===== config.mk =====
export PLATFORM = asap7
export DESIGN_NAME = vga_plot_arbiter
export DESIGN_NICKNAME = d
export VERILOG_FILES = /design/src/rtl/vga_plot_arbiter.sv
export SDC_FILE = /design/constraint.sdc
export NUM_CORES = 1
export LEC_CHECK = 0
export BUFFER_PORTS_ARGS = -buffer_cell BUFx2_ASAP7_75t_R
export CAP_MARGIN = 10
export CORE_MARGIN = 0.75
export CORE_UTILIZATION = 59
export CORNER = BC
export CTS_CLUSTER_DIAMETER = 30
export DETAILED_ROUTE_END_ITERATION = 8
export GPL_TIMING_DRIVEN = 0
export PLACE_DENSITY = 0.94
export REMOVE_ABC_BUFFERS = 1
export SYNTH_ARGS = -nofsm -noshare
export SYNTH_HDL_FRONTEND = slang
export SYNTH_SLANG_ARGS = --single-unit
export TNS_END_PERCENT = 20

===== constraint.sdc =====
# times in ps, capacitances in fF
create_clock -name clock -period 570 [get_ports clock]
set_clock_uncertainty 20 [all_clocks]
set_input_delay 142.5 -clock clock [delete_from_list [all_inputs] [get_ports clock]]
set_output_delay 142.5 -clock clock [all_outputs]
set_load 0.5 [all_outputs]

===== src/rtl/vga_plot_arbiter.sv =====
// Merges the text and game-graphics pixel streams onto the VGA adapter write port,
// clips off-screen pixels and provides a raster clear-screen sweep.
module vga_plot_arbiter #(
  parameter int XW = 8,
  parameter int YW = 9,
  parameter int H_RES = 160,
  parameter int V_RES = 120,
  parameter int CW = 3,
  parameter logic [CW-1:0] CLEAR_COLOUR = 3'b000
) (
  input  logic          clock,
  input  logic          resetn,
  input  logic [XW-1:0] text_x,
  input  logic [YW-1:0] text_y,
  input  logic [CW-1:0] text_colour,
  input  logic          text_valid,
  output logic          text_ready,
  input  logic [XW-1:0] gfx_x,
  input  logic [YW-1:0] gfx_y,
  input  logic [CW-1:0] gfx_colour,
  input  logic          gfx_valid,
  output logic          gfx_ready,
  input  logic          clear_req,
  output logic          clear_busy,
  output logic          clear_done,
  output logic [XW-1:0] vga_x,
  output logic [YW-1:0] vga_y,
  output logic [CW-1:0] vga_colour,
  output logic          vga_plot,
  output logic [15:0]   drop_count
);

  localparam logic GRANT_TEXT = 1'b0;
  localparam logic GRANT_GFX  = 1'b1;
  localparam logic [XW:0]   X_LIM  = (XW+1)'(H_RES);
  localparam logic [YW:0]   Y_LIM  = (YW+1)'(V_RES);
  localparam logic [XW-1:0] X_LAST = XW'(H_RES - 1);
  localparam logic [YW-1:0] Y_LAST = YW'(V_RES - 1);

  // S_DRAIN is the cycle the final clear write is on the bus; sources stay stalled.
  typedef enum logic [1:0] {S_RUN, S_CLEAR, S_DRAIN} stateT;

  stateT state, stateNext;
  logic lastGrant;
  logic textReady, gfxReady;
  logic [XW-1:0] xCnt, vgaX, selX;
  logic [YW-1:0] yCnt, vgaY, selY;
  logic [CW-1:0] vgaColour, selColour;
  logic vgaPlot;
  logic [15:0] dropCount;
  logic accept, inRange, sweepLast;

  assign sweepLast = (xCnt == X_LAST) && (yCnt == Y_LAST);

  always_ff @(posedge clock or negedge resetn) begin
    if (!resetn) state <= S_RUN;
    else         state <= stateNext;
  end

  always_comb begin
    stateNext = state;
    textReady = 1'b0;
    gfxReady  = 1'b0;
    case (state)
      S_RUN: begin
        if (clear_req) begin
          stateNext = S_CLEAR;
        end else begin
          textReady = text_valid && (!gfx_valid || lastGrant == GRANT_GFX);
          gfxReady  = gfx_valid && (!text_valid || lastGrant == GRANT_TEXT);
        end
      end
      S_CLEAR: if (sweepLast) stateNext = S_DRAIN;
      S_DRAIN: stateNext = S_RUN;
      default: stateNext = S_RUN;
    endcase
  end

  assign accept    = textReady || gfxReady;
  assign selX      = gfxReady ? gfx_x : text_x;
  assign selY      = gfxReady ? gfx_y : text_y;
  assign selColour = gfxReady ? gfx_colour : text_colour;
  assign inRange   = ({1'b0, selX} < X_LIM) && ({1'b0, selY} < Y_LIM);

  always_ff @(posedge clock or negedge resetn) begin
    if (!resetn) begin
      lastGrant <= GRANT_GFX;
      xCnt      <= '0;
      yCnt      <= '0;
      vgaX      <= '0;
      vgaY      <= '0;
      vgaColour <= '0;
      vgaPlot   <= 1'b0;
      dropCount <= '0;
    end else begin
      vgaPlot <= 1'b0;
      if (state == S_CLEAR) begin
        vgaX      <= xCnt;
        vgaY      <= yCnt;
        vgaColour <= CLEAR_COLOUR;
        vgaPlot   <= 1'b1;
        if (xCnt == X_LAST) begin
          xCnt <= '0;
          yCnt <= yCnt + 1'b1;
        end else begin
          xCnt <= xCnt + 1'b1;
        end
      end else begin
        xCnt <= '0;
        yCnt <= '0;
      end
      // Off-screen pixels are still consumed so upstream never stalls on them.
      if (accept) begin
        lastGrant <= gfxReady;
        if (inRange) begin
          vgaX      <= selX;
          vgaY      <= selY;
          vgaColour <= selColour;
          vgaPlot   <= 1'b1;
        end else if (dropCount != 16'hFFFF) begin
          dropCount <= dropCount + 16'd1;
        end
      end
    end
  end

  assign text_ready = textReady;
  assign gfx_ready  = gfxReady;
  assign clear_busy = (state != S_RUN);
  assign clear_done = (state == S_DRAIN);
  assign vga_x      = vgaX;
  assign vga_y      = vgaY;
  assign vga_colour = vgaColour;
  assign vga_plot   = vgaPlot;
  assign drop_count = dropCount;

endmodule

==> impl_metrics.tcl, run 1 <==
set metrics [dict create \
    setup_viol 0 \
    synth_area_leaders "DFFASRHQNx1 47%, AND3x1 7.2%, AO21x1 6.1%, XNOR2x2 4.9%, INVx1 4.8%" \
    r2r_cells 6 \
    status "finished clean" \
    initial_core_util 0.604 \
    synthCells 324 \
    hold_ws_ps 22.0 \
    final_max_slew_viol_count 0 \
    clk_pin_slew_worst_paths_ps 22 \
    place_hpwl_um 721 \
    critPathLaunchType "primary input" \
    ys_seq_area_frac 0.471 \
    synth_top_area_frac 0.471 \
    tightest_slew_ps 210 \
    stdcell_area_um2 57.1 \
    r2r-end "vga_x[6]" \
    max_stage_delay_ps 88 \
    max_freq_ghz 2.04 \
    first_global_vias 3418 \
    min_to "drop_count[15]" \
    wl_um 967 \
    syn-cell-area_um2 45.9 \
    fin_setup_tns_ps 0 \
    die_x_um 10.3 \
    cp_cell_sequence "BUFx2 > NOR2x1 > NAND2x1 > INVx1 > BUFx2" \
    grt_start_max_net_pins 58 \
    drt_iter0_markers 117 \
    row_count 32 \
    clk_latency_ps 45 \
    grt_pass1_wl_mm 1.56 \
    dieArea_um2 107 \
    clockBufferDepth 2 \
    fillers 362 \
    cts_num_sinks 57 \
    ff_latch_area_um2 21.6 \
    synth_largest_area_cell "DFFASRHQNx1" \
    cts_hold_buffers 0 \
    routabilityCongestion 0.579 \
    slowest_stage "NAND2x1" \
    avgSynthCellArea_um2 0.142 \
    min_path_cells 1 \
    track_usage 0.114 \
    path_buf_inv 3 \
    path_class "primary input to output port" \
    multi_input_area_um2 20.8 \
    die_y_um 10.3 \
    p_leak_uw 0.0288 \
    clockRootBuffer "BUFx2" \
    drive_above_1_share 0.308 \
    placed_area_um2 55.2 \
    path_max_fanout 23 \
    cp.required_ps 408 \
    crit_arrival_ps 328 \
    rsz0062_at_grt "false" \
    hold_violations 0 \
    rr_startpoint "state[1]" \
    cts_max_level 3 \
    timing.critical_path.mode_cell "BUFx2" \
    antenna_cells 0 \
    ir_drop_mv 2.04 \
    cts_setup_buffers 0 \
    period_needed_ps 491 \
    vias 3636 \
    cts_tree "done" \
    port_buffers 85 \
    fin_crit_sh 0.861 \
    drcViolationCount 0 \
    routedWlPerCell_um 1.83 \
    ant_nets 0 \
    slew_headroom 0.343 \
    crit_path_end_kind "output port" \
    yosys_warnings 1 \
    io_pins 86 \
    p_per_area_mw_per_mm2 8100 \
    cp_top_family "simple AND/OR/NAND/NOR gates" \
    first_pass_iters 4 \
    layout.nets 505 \
    hp-class "flip-flop to flip-flop" \
    rrSetupSlack_ps 231 \
    overflow 0 \
    coreArea_um2 76.0 \
    drv_cap 0 \
    utilization 0.751 \
    vias_per_cell 6.87 \
    synth_seq_cells 57 \
    hold_start "drop_count[15]" \
    area_growth_pct 24.5 \
    cts_resized 0 \
    yosys.cell_types.count 29 \
    cts_buffers 9 \
]
-- final cells by class --
class	instances	area share
Clock buffer	14	0.0309
Clock inverter	2	0.00281
Inverter	50	0.0383
Multi-Input combinational cell	200	0.365
Sequential cell	57	0.378
Tap cell	64	0.0327
Tie cell	57	0.0436
Timing Repair Buffer	85	0.108
-- Yosys cell counts --
library cell and count:
DFFASRHQNx1 57, INVx1 50, AND3x1 38, AO21x1 32, NOR2x1 17, NAND2x1 14
XNOR2x2 14, BUFx2 13, AND4x1 10, AO221x1 10, AND2x2 8, OR4x1 8
OAI21x1 7, OR5x1 6, OA21x2 5, OR3x1 5, OA211x2 4, OR2x2 4
XOR2x2 4, AO32x1 3, AOI21x1 3, BUFx3 3, AND2x4 2, AOI211x1 2
AND3x2 1, AND5x1 1, AO22x1 1, NAND3x1 1, TIEHIx1 1
-- routing by layer --
layer,routed length (um),track usage,vias up
M6,0,0,0
M2,300,0.243,1958
M1,-,-,1325
M7,0,0,-
M4,115,0.0266,66
M5,73,0.0668,0
M3,478,0.224,287
-- worst max path at each step --
stage,startpoint,to,slack [ps],depth (start not counted)
final,clear_req,gfx_ready,79,5
after global routing,clear_req,gfx_ready,68,5
after CTS,clear_req,gfx_ready,81,5
after detailed placement,clear_req,gfx_ready,82,5
after global placement,clear_req,gfx_ready,88,5
after floorplan,clear_req,gfx_ready,148,3
-- registers in the layout, indices dropped and copies added (netlist names) --
register and cells:
vga_y 9, drop_count 16, vga_plot 1, vga_colour 3
lastGrant 1, vga_x 8, yCnt 9, xCnt 8
state 2
-- cells by family after synthesis --
logic type	count (synthesis)	synth area share
AOI/OAI and AO/OA	67	0.158
other	1	0.000953
and+or+nand+nor	115	0.234
xor gates and xnor gates	18	0.0629
DFF	57	0.471
buffers and inverters	66	0.0740
-- cell usage in the layout, fill, tap and decap left out --
cell         Yosys  routed
BUFx2           13      94
DFFASRHQNx1     57      57
TIEHIx1          1      57
INVx1           50      50
AND3x1          38      38
AO21x1          32      32
NOR2x1          17      17
NAND2x1         14      14
XNOR2x2         14      14
AND4x1          10      10
AO221x1         10      10
AND2x2           8       8
OR4x1            8       8
OAI21x1          7       7
OR5x1            6       6
OR3x1            5       5
OA21x2           5       5
OR2x2            4       4
XOR2x2           4       4
OA211x2          4       4
BUFx12           0       4
AOI21x1          3       3
AO32x1           3       3
AOI211x1         2       2
AND2x4           2       2
AO22x1           1       1
AND5x1           1       1
NAND3x1          1       1
AND3x2           1       1
BUFx8            0       1
INVx3            0       1
INVx4            0       1
-- per-stage QoR --
stage / worst slack, ps / total power [uW] / cells
3_5_place_dp: 81.9 / 330 / 513
5_1_grt: 67.7 / 476 / 529
2_1_floorplan: 148 / 284 / 364
4_1_cts: 81.5 / 462 / 529
3_3_place_gp: 88.1 / 326 / 513
6_report: 79.0 / 463 / 529
-- where the power goes --
group / switching (uW) / internal (uW) / total, uW
combinational: 63.8 / 76.7 / 141
clock: 56.4 / 77.7 / 134
sequential: 30.4 / 157 / 188
total: 151 / 312 / 463
Power figures use the tool's default switching activity.
==> run 2, diff against run 1 <==
--- a/config.mk
+++ b/config.mk
@@ -7,13 +7,16 @@
 export LEC_CHECK = 0
 export BUFFER_PORTS_ARGS = -buffer_cell BUFx2_ASAP7_75t_R
 export CAP_MARGIN = 10
+export CELL_PAD_IN_SITES_DETAIL_PLACEMENT = 0
+export CELL_PAD_IN_SITES_GLOBAL_PLACEMENT = 2
 export CORE_MARGIN = 0.75
-export CORE_UTILIZATION = 59
+export CORE_UTILIZATION = 38
 export CORNER = BC
 export CTS_CLUSTER_DIAMETER = 30
 export DETAILED_ROUTE_END_ITERATION = 8
 export GPL_TIMING_DRIVEN = 0
-export PLACE_DENSITY = 0.94
+export MAX_ROUTING_LAYER = M5
+export PLACE_DENSITY = 0.93
 export REMOVE_ABC_BUFFERS = 1
 export SYNTH_ARGS = -nofsm -noshare
 export SYNTH_HDL_FRONTEND = slang
==> run 2 against run 1 <==
Against the previous run:
- routed wire length is 6.3% higher
- combinational power hardly changed
- first-iteration DRC count is 14% lower
- highest routed layer unchanged
- largest cell class unchanged
- sequential share of layout area is 0.40 points lower
- total power is 2.3% higher
- fmax is 1.3% lower
- clock-buffer cell count is 2 higher
- die area is 46% higher
- sequential power hardly changed
==> impl_metrics.tcl, run 2 (synthesis gave the netlist of run 1 again) <==
set metrics [dict create \
    initial_core_util 0.388 \
    ant_nets 0 \
    dieArea_um2 156 \
    slew_headroom 0.369 \
    drive_above_1_share 0.308 \
    overflow 0 \
    wl_mm 1.03 \
    drt_iter0_markers 101 \
    cts_max_level 3 \
    vias_per_cell 6.50 \
    utilization 0.488 \
    largest_register_ffs 16 \
    ir_drop_mv 3.13 \
    setup_viol 0 \
    drcViolationCount 0 \
    crit_path_end_kind "output port" \
    first_pass_iters 4 \
    cts_resized 0 \
    fin_setup_tns_ps 0 \
    routedWlPerCell_um 1.89 \
    use_m3 0.148 \
    coreArea_um2 118 \
    grt_start_max_net_pins 58 \
    fin_crit_sh 0.873 \
    cts_num_sinks 57 \
    place_hpwl_um 738 \
    max_freq_ghz 2.01 \
    clk_latency_ps 45 \
    area_growth_pct 25.8 \
    cts_setup_buffers 0 \
    final_max_slew_viol_count 0 \
    stdcell_count 545 \
    rrSetupSlack_ps 224 \
    cts_hold_buffers 0 \
    layout.nets 505 \
    final_cell_mix "88 x BUFx2, 57 x DFFASRHQNx1, 57 x TIEHIx1, 50 x INVx1, 38 x AND3x1" \
    tightest_slew_ps 202 \
    cts_buffers 9 \
    io_pins 86 \
    clk_pin_slew_worst_paths_ps 14 \
    die_y_um 12.5 \
    hold_violations 0 \
    grt_use_m2 0.197 \
    period_needed_ps 498 \
    vias 3542 \
    layout_commonest_cell "BUFx2" \
    routabilityCongestion 0.626 \
    status "finished clean" \
    fillers 636 \
    crit_arrival_ps 335 \
    first_global_vias 3155 \
    clockBufferDepth 2 \
    hp-class "flip-flop to flip-flop" \
    track_usage 0.107 \
    post-place-cells 529 \
    row_count 40 \
    path_class "primary input to output port" \
    grt_busiest_layer "M2" \
    cp.required_ps 408 \
    port_buffers 85 \
    drv_cap 0 \
    globalRoutem4Util 0.0223 \
    antenna_cells 0 \
    p_leak_uw 0.0289 \
    path_max_fanout 23 \
    clockRootBuffer "BUFx4" \
    p_per_area_mw_per_mm2 8200 \
    grt_pass1_wl_mm 1.56 \
    critPathLaunchType "primary input" \
    cts_tree "done" \
    rsz0062_at_grt "false" \
    die_x_um 12.5 \
]
==> run 2: changes by cell type in the layout (fill, tap and decap cells not counted), sizes merged <==
cell,change
BUF,+2
INV,-2
==> run 2: worst paths after layout <==
check                               startpoint             end  cells past startpoint
worst max-delay path                 clear_req       gfx_ready                      5
worst min-delay path            drop_count[15]  drop_count[15]                      1
worst max register to register        state[1]        vga_x[5]                      6
worst min register to register  drop_count[15]  drop_count[15]                      1
max in group asynchronous               resetn       lastGrant                      1
min in group asynchronous               resetn         xCnt[3]                      1
==> run 2: metal layers <==
layer / vias to the layer above / wire (um)
M3: 231 / 464
M2: 1915 / 403
M4: 71 / 99
M1: 1325 / -
M5: 0 / 61
M6: 0 / 0
M7: - / 0
==> run 2: final cells by class <==
type,instances,area [um2],area share
Tie cell,57,2.49,0.0432
Sequential cell,57,21.6,0.374
Tap cell,80,2.33,0.0404
Timing Repair Buffer,85,6.20,0.107
Clock buffer,16,2.07,0.0359
Inverter,50,2.19,0.0379
Multi-Input combinational cell,200,20.8,0.361
==> run 2: worst max-delay path, cell delays in order <==
cell	delay, ps
BUFx2	14
NOR2x1	53
NAND2x1	90
INVx1	12
BUFx2	17
==> run 2: report_power, final <==
group / internal (uW) / total (uW) / switching (uW)
Clock: 91.1 / 146 / 54.6
Combinational: 76.7 / 140 / 63.6
Sequential: 158 / 187 / 29.2
Total: 326 / 473 / 147
==> run 2: metrics by stage <==
step                      hold slack (ps)  worst slack [ps]  cell area [um2]  total power [uW]
after global routing                 24.9              64.0             57.7               490
after floorplan                      19.7               148             47.1               284
after CTS                            22.4              74.9             57.7               476
after detailed placement             22.1              75.1             55.7               331
after global placement               21.1              76.7             55.7               329
final                                22.2              72.5             57.7               473
==> run 3, diff against run 2 <==
--- a/config.mk
+++ b/config.mk
@@ -10,14 +10,15 @@
 export CELL_PAD_IN_SITES_DETAIL_PLACEMENT = 0
 export CELL_PAD_IN_SITES_GLOBAL_PLACEMENT = 2
 export CORE_MARGIN = 0.75
-export CORE_UTILIZATION = 38
+export CORE_UTILIZATION = 35
 export CORNER = BC
 export CTS_CLUSTER_DIAMETER = 30
 export DETAILED_ROUTE_END_ITERATION = 8
 export GPL_TIMING_DRIVEN = 0
 export MAX_ROUTING_LAYER = M5
-export PLACE_DENSITY = 0.93
+export PLACE_DENSITY = 0.88
 export REMOVE_ABC_BUFFERS = 1
+export SLEW_MARGIN = 20
 export SYNTH_ARGS = -nofsm -noshare
 export SYNTH_HDL_FRONTEND = slang
 export SYNTH_SLANG_ARGS = --single-unit
==> constraint.sdc (replaced) <==
# times in ps, capacitances in fF
create_clock -name clock -period 530 [get_ports clock]
set_clock_uncertainty 20 [all_clocks]
set_input_delay 132.5 -clock clock [delete_from_list [all_inputs] [get_ports clock]]
set_output_delay 132.5 -clock clock [all_outputs]
set_load 0.5 [all_outputs]
==> run 3 against run 2 <==
Against the previous run:
- critical path depth unchanged
- global-route usage decreased by 0.62 points
- utilization decreased by 4.1 points
- via count decreased by 0.45%
- first-iteration DRC count increased by 5.0%
- register-to-register slack got worse by 31 ps
- worst setup slack got worse by 15 ps
- hold slack improved by 0.26 ps
- routed wire length decreased by 0.19%
- final cell count increased by 0.55%
- critical path type is now flip-flop to output port
- critical endpoint unchanged
- largest power group unchanged
==> impl_metrics.tcl, run 3 (synthesis gave the netlist of run 1 again) <==
set metrics [dict create \
    status "finished clean" \
    layout.nets 505 \
    cts_tree "done" \
    place_ws_ps 56.9 \
    min_to "drop_count[15]" \
    wl_mm 1.03 \
    row_count 42 \
    drcViolationCount 0 \
    final_max_slew_viol_count 0 \
    fin_setup_tns_ps 0 \
    min_path_cells 1 \
    antenna_cells 0 \
    setup_viol 0 \
    clockBufferDepth 2 \
    clk_latency_ps 45 \
    cts_hold_buffers 0 \
    area_growth_pct 25.6 \
    rsz0062_at_grt "false" \
    tightest_slew_ps 202 \
    cts_max_level 3 \
    r2r_cells 6 \
    first_pass_iters 3 \
    port_buffers 85 \
    drive_above_1_share 0.306 \
    wl_m2_um 404 \
    hp-class "flip-flop to flip-flop" \
    utilization 0.446 \
    place_hpwl_um 726 \
    p_per_area_mw_per_mm2 8630 \
    p_leak_uw 0.0287 \
    vias 3526 \
    hold_violations 0 \
    cts_num_sinks 57 \
    die_x_um 13.0 \
    fillers 746 \
    fin_crit_sh 0.892 \
    path_class "flip-flop to output port" \
    grt_start_max_net_pins 58 \
    routedWlPerCell_um 1.87 \
    hold_ws_ps 22.4 \
    period_needed_ps 473 \
    layout_commonest_cell "BUFx2" \
    die_y_um 13.0 \
    max_freq_ghz 2.12 \
    setup_ws_ps 57.5 \
    critPathLaunchType "flip-flop" \
    crit_path_end_kind "output port" \
    coreArea_um2 129 \
    clockRootBuffer "BUFx4" \
    cts_resized 0 \
    r2r-end "vga_x[7]" \
    largest_register_ffs 16 \
    initial_core_util 0.355 \
    cts_buffers 9 \
    grt_pass1_wl_mm 1.61 \
    path_max_fanout 23 \
    rrSetupSlack_ps 193 \
    first_global_vias 3461 \
    crit_arrival_ps 320 \
    dieArea_um2 168 \
    cts_setup_buffers 0 \
    ant_nets 0 \
    switching_share 0.320 \
    vias_per_cell 6.43 \
    io_pins 86 \
    hold_start "drop_count[15]" \
    switchingPower_uw 159 \
    overflow 0 \
    routabilityCongestion 0.621 \
    rr_startpoint "state[1]" \
    p_int_uw 338 \
    clock_power_share 0.291 \
    slew_headroom 0.370 \
    drt_iter0_markers 106 \
    drv_cap 0 \
    ir_drop_mv 2.13 \
    wl_m4_um 85 \
    wl_m3_um 479 \
    seqPwrFrac 0.407 \
    pwr-share-comb 0.303 \
    clk_pin_slew_worst_paths_ps 15 \
    final_cell_mix "86 x BUFx2, 57 x DFFASRHQNx1, 57 x TIEHIx1, 50 x INVx1, 38 x AND3x1" \
    cp.required_ps 378 \
    track_usage 0.100 \
]
[run 3: changes by cell type in the layout (fill, tap and decap cells not counted), sizes merged]
cell and delta:
BUF -2, INV +1
[run 3: metrics by stage]
step | instances | total power, uW | area, um2
floorplan | 364 | 305 | 47.1
global placement | 533 | 355 | 55.8
detailed placement | 533 | 357 | 55.8
CTS | 548 | 500 | 57.7
global route | 548 | 515 | 57.7
finish | 548 | 497 | 57.7
[run 3: worst max path at each step]
stage,depth (start not counted),slack [ps],start,end
floorplan,3,128,clear_req,gfx_ready
global placement,5,57,clear_req,gfx_ready
detailed placement,5,57,clear_req,gfx_ready
CTS,5,56,state[1],gfx_ready
global route,5,43,state[1],gfx_ready
finish,5,57,state[1],gfx_ready
[run 3: critical path: stages, from the launching register on]
cell and delay, ps:
DFFASRHQNx1 64, NAND2x1 30, NOR2x1 59, NAND2x1 87, INVx1 12, BUFx2 17
[run 3: per-layer routing]
layer | part of all wire | vias to the layer above | GRT usage
M7 | 0 | - | -
M5 | 0.056 | 0 | 0.0354
M6 | 0 | 0 | -
M4 | 0.083 | 63 | 0.0229
M1 | - | 1324 | -
M2 | 0.39 | 1930 | 0.169
M3 | 0.47 | 209 | 0.151
[run 3: final cells by class]
type / count / area [um2] / share of cell area
inverters: 50 / 2.19 / 0.0379
clock buffers: 14 / 1.81 / 0.0314
multi-input cells: 200 / 20.8 / 0.362
well taps: 84 / 2.45 / 0.0425
repair buffers: 85 / 6.20 / 0.107
tie cells: 57 / 2.49 / 0.0432
clock inverters: 1 / 0.0729 / 0.00126
flip-flops and latches: 57 / 21.6 / 0.375
[run 3: power groups by stage]
| stage | clock network (uW) | logic (uW) | registers, uW |
|---|---|---|---|
| floorplan | 0 | 104 | 201 |
| global placement | 0 | 150 | 205 |
| detailed placement | 0 | 151 | 206 |
| CTS | 146 | 152 | 202 |
| global route | 151 | 159 | 205 |
| finish | 145 | 151 | 202 |
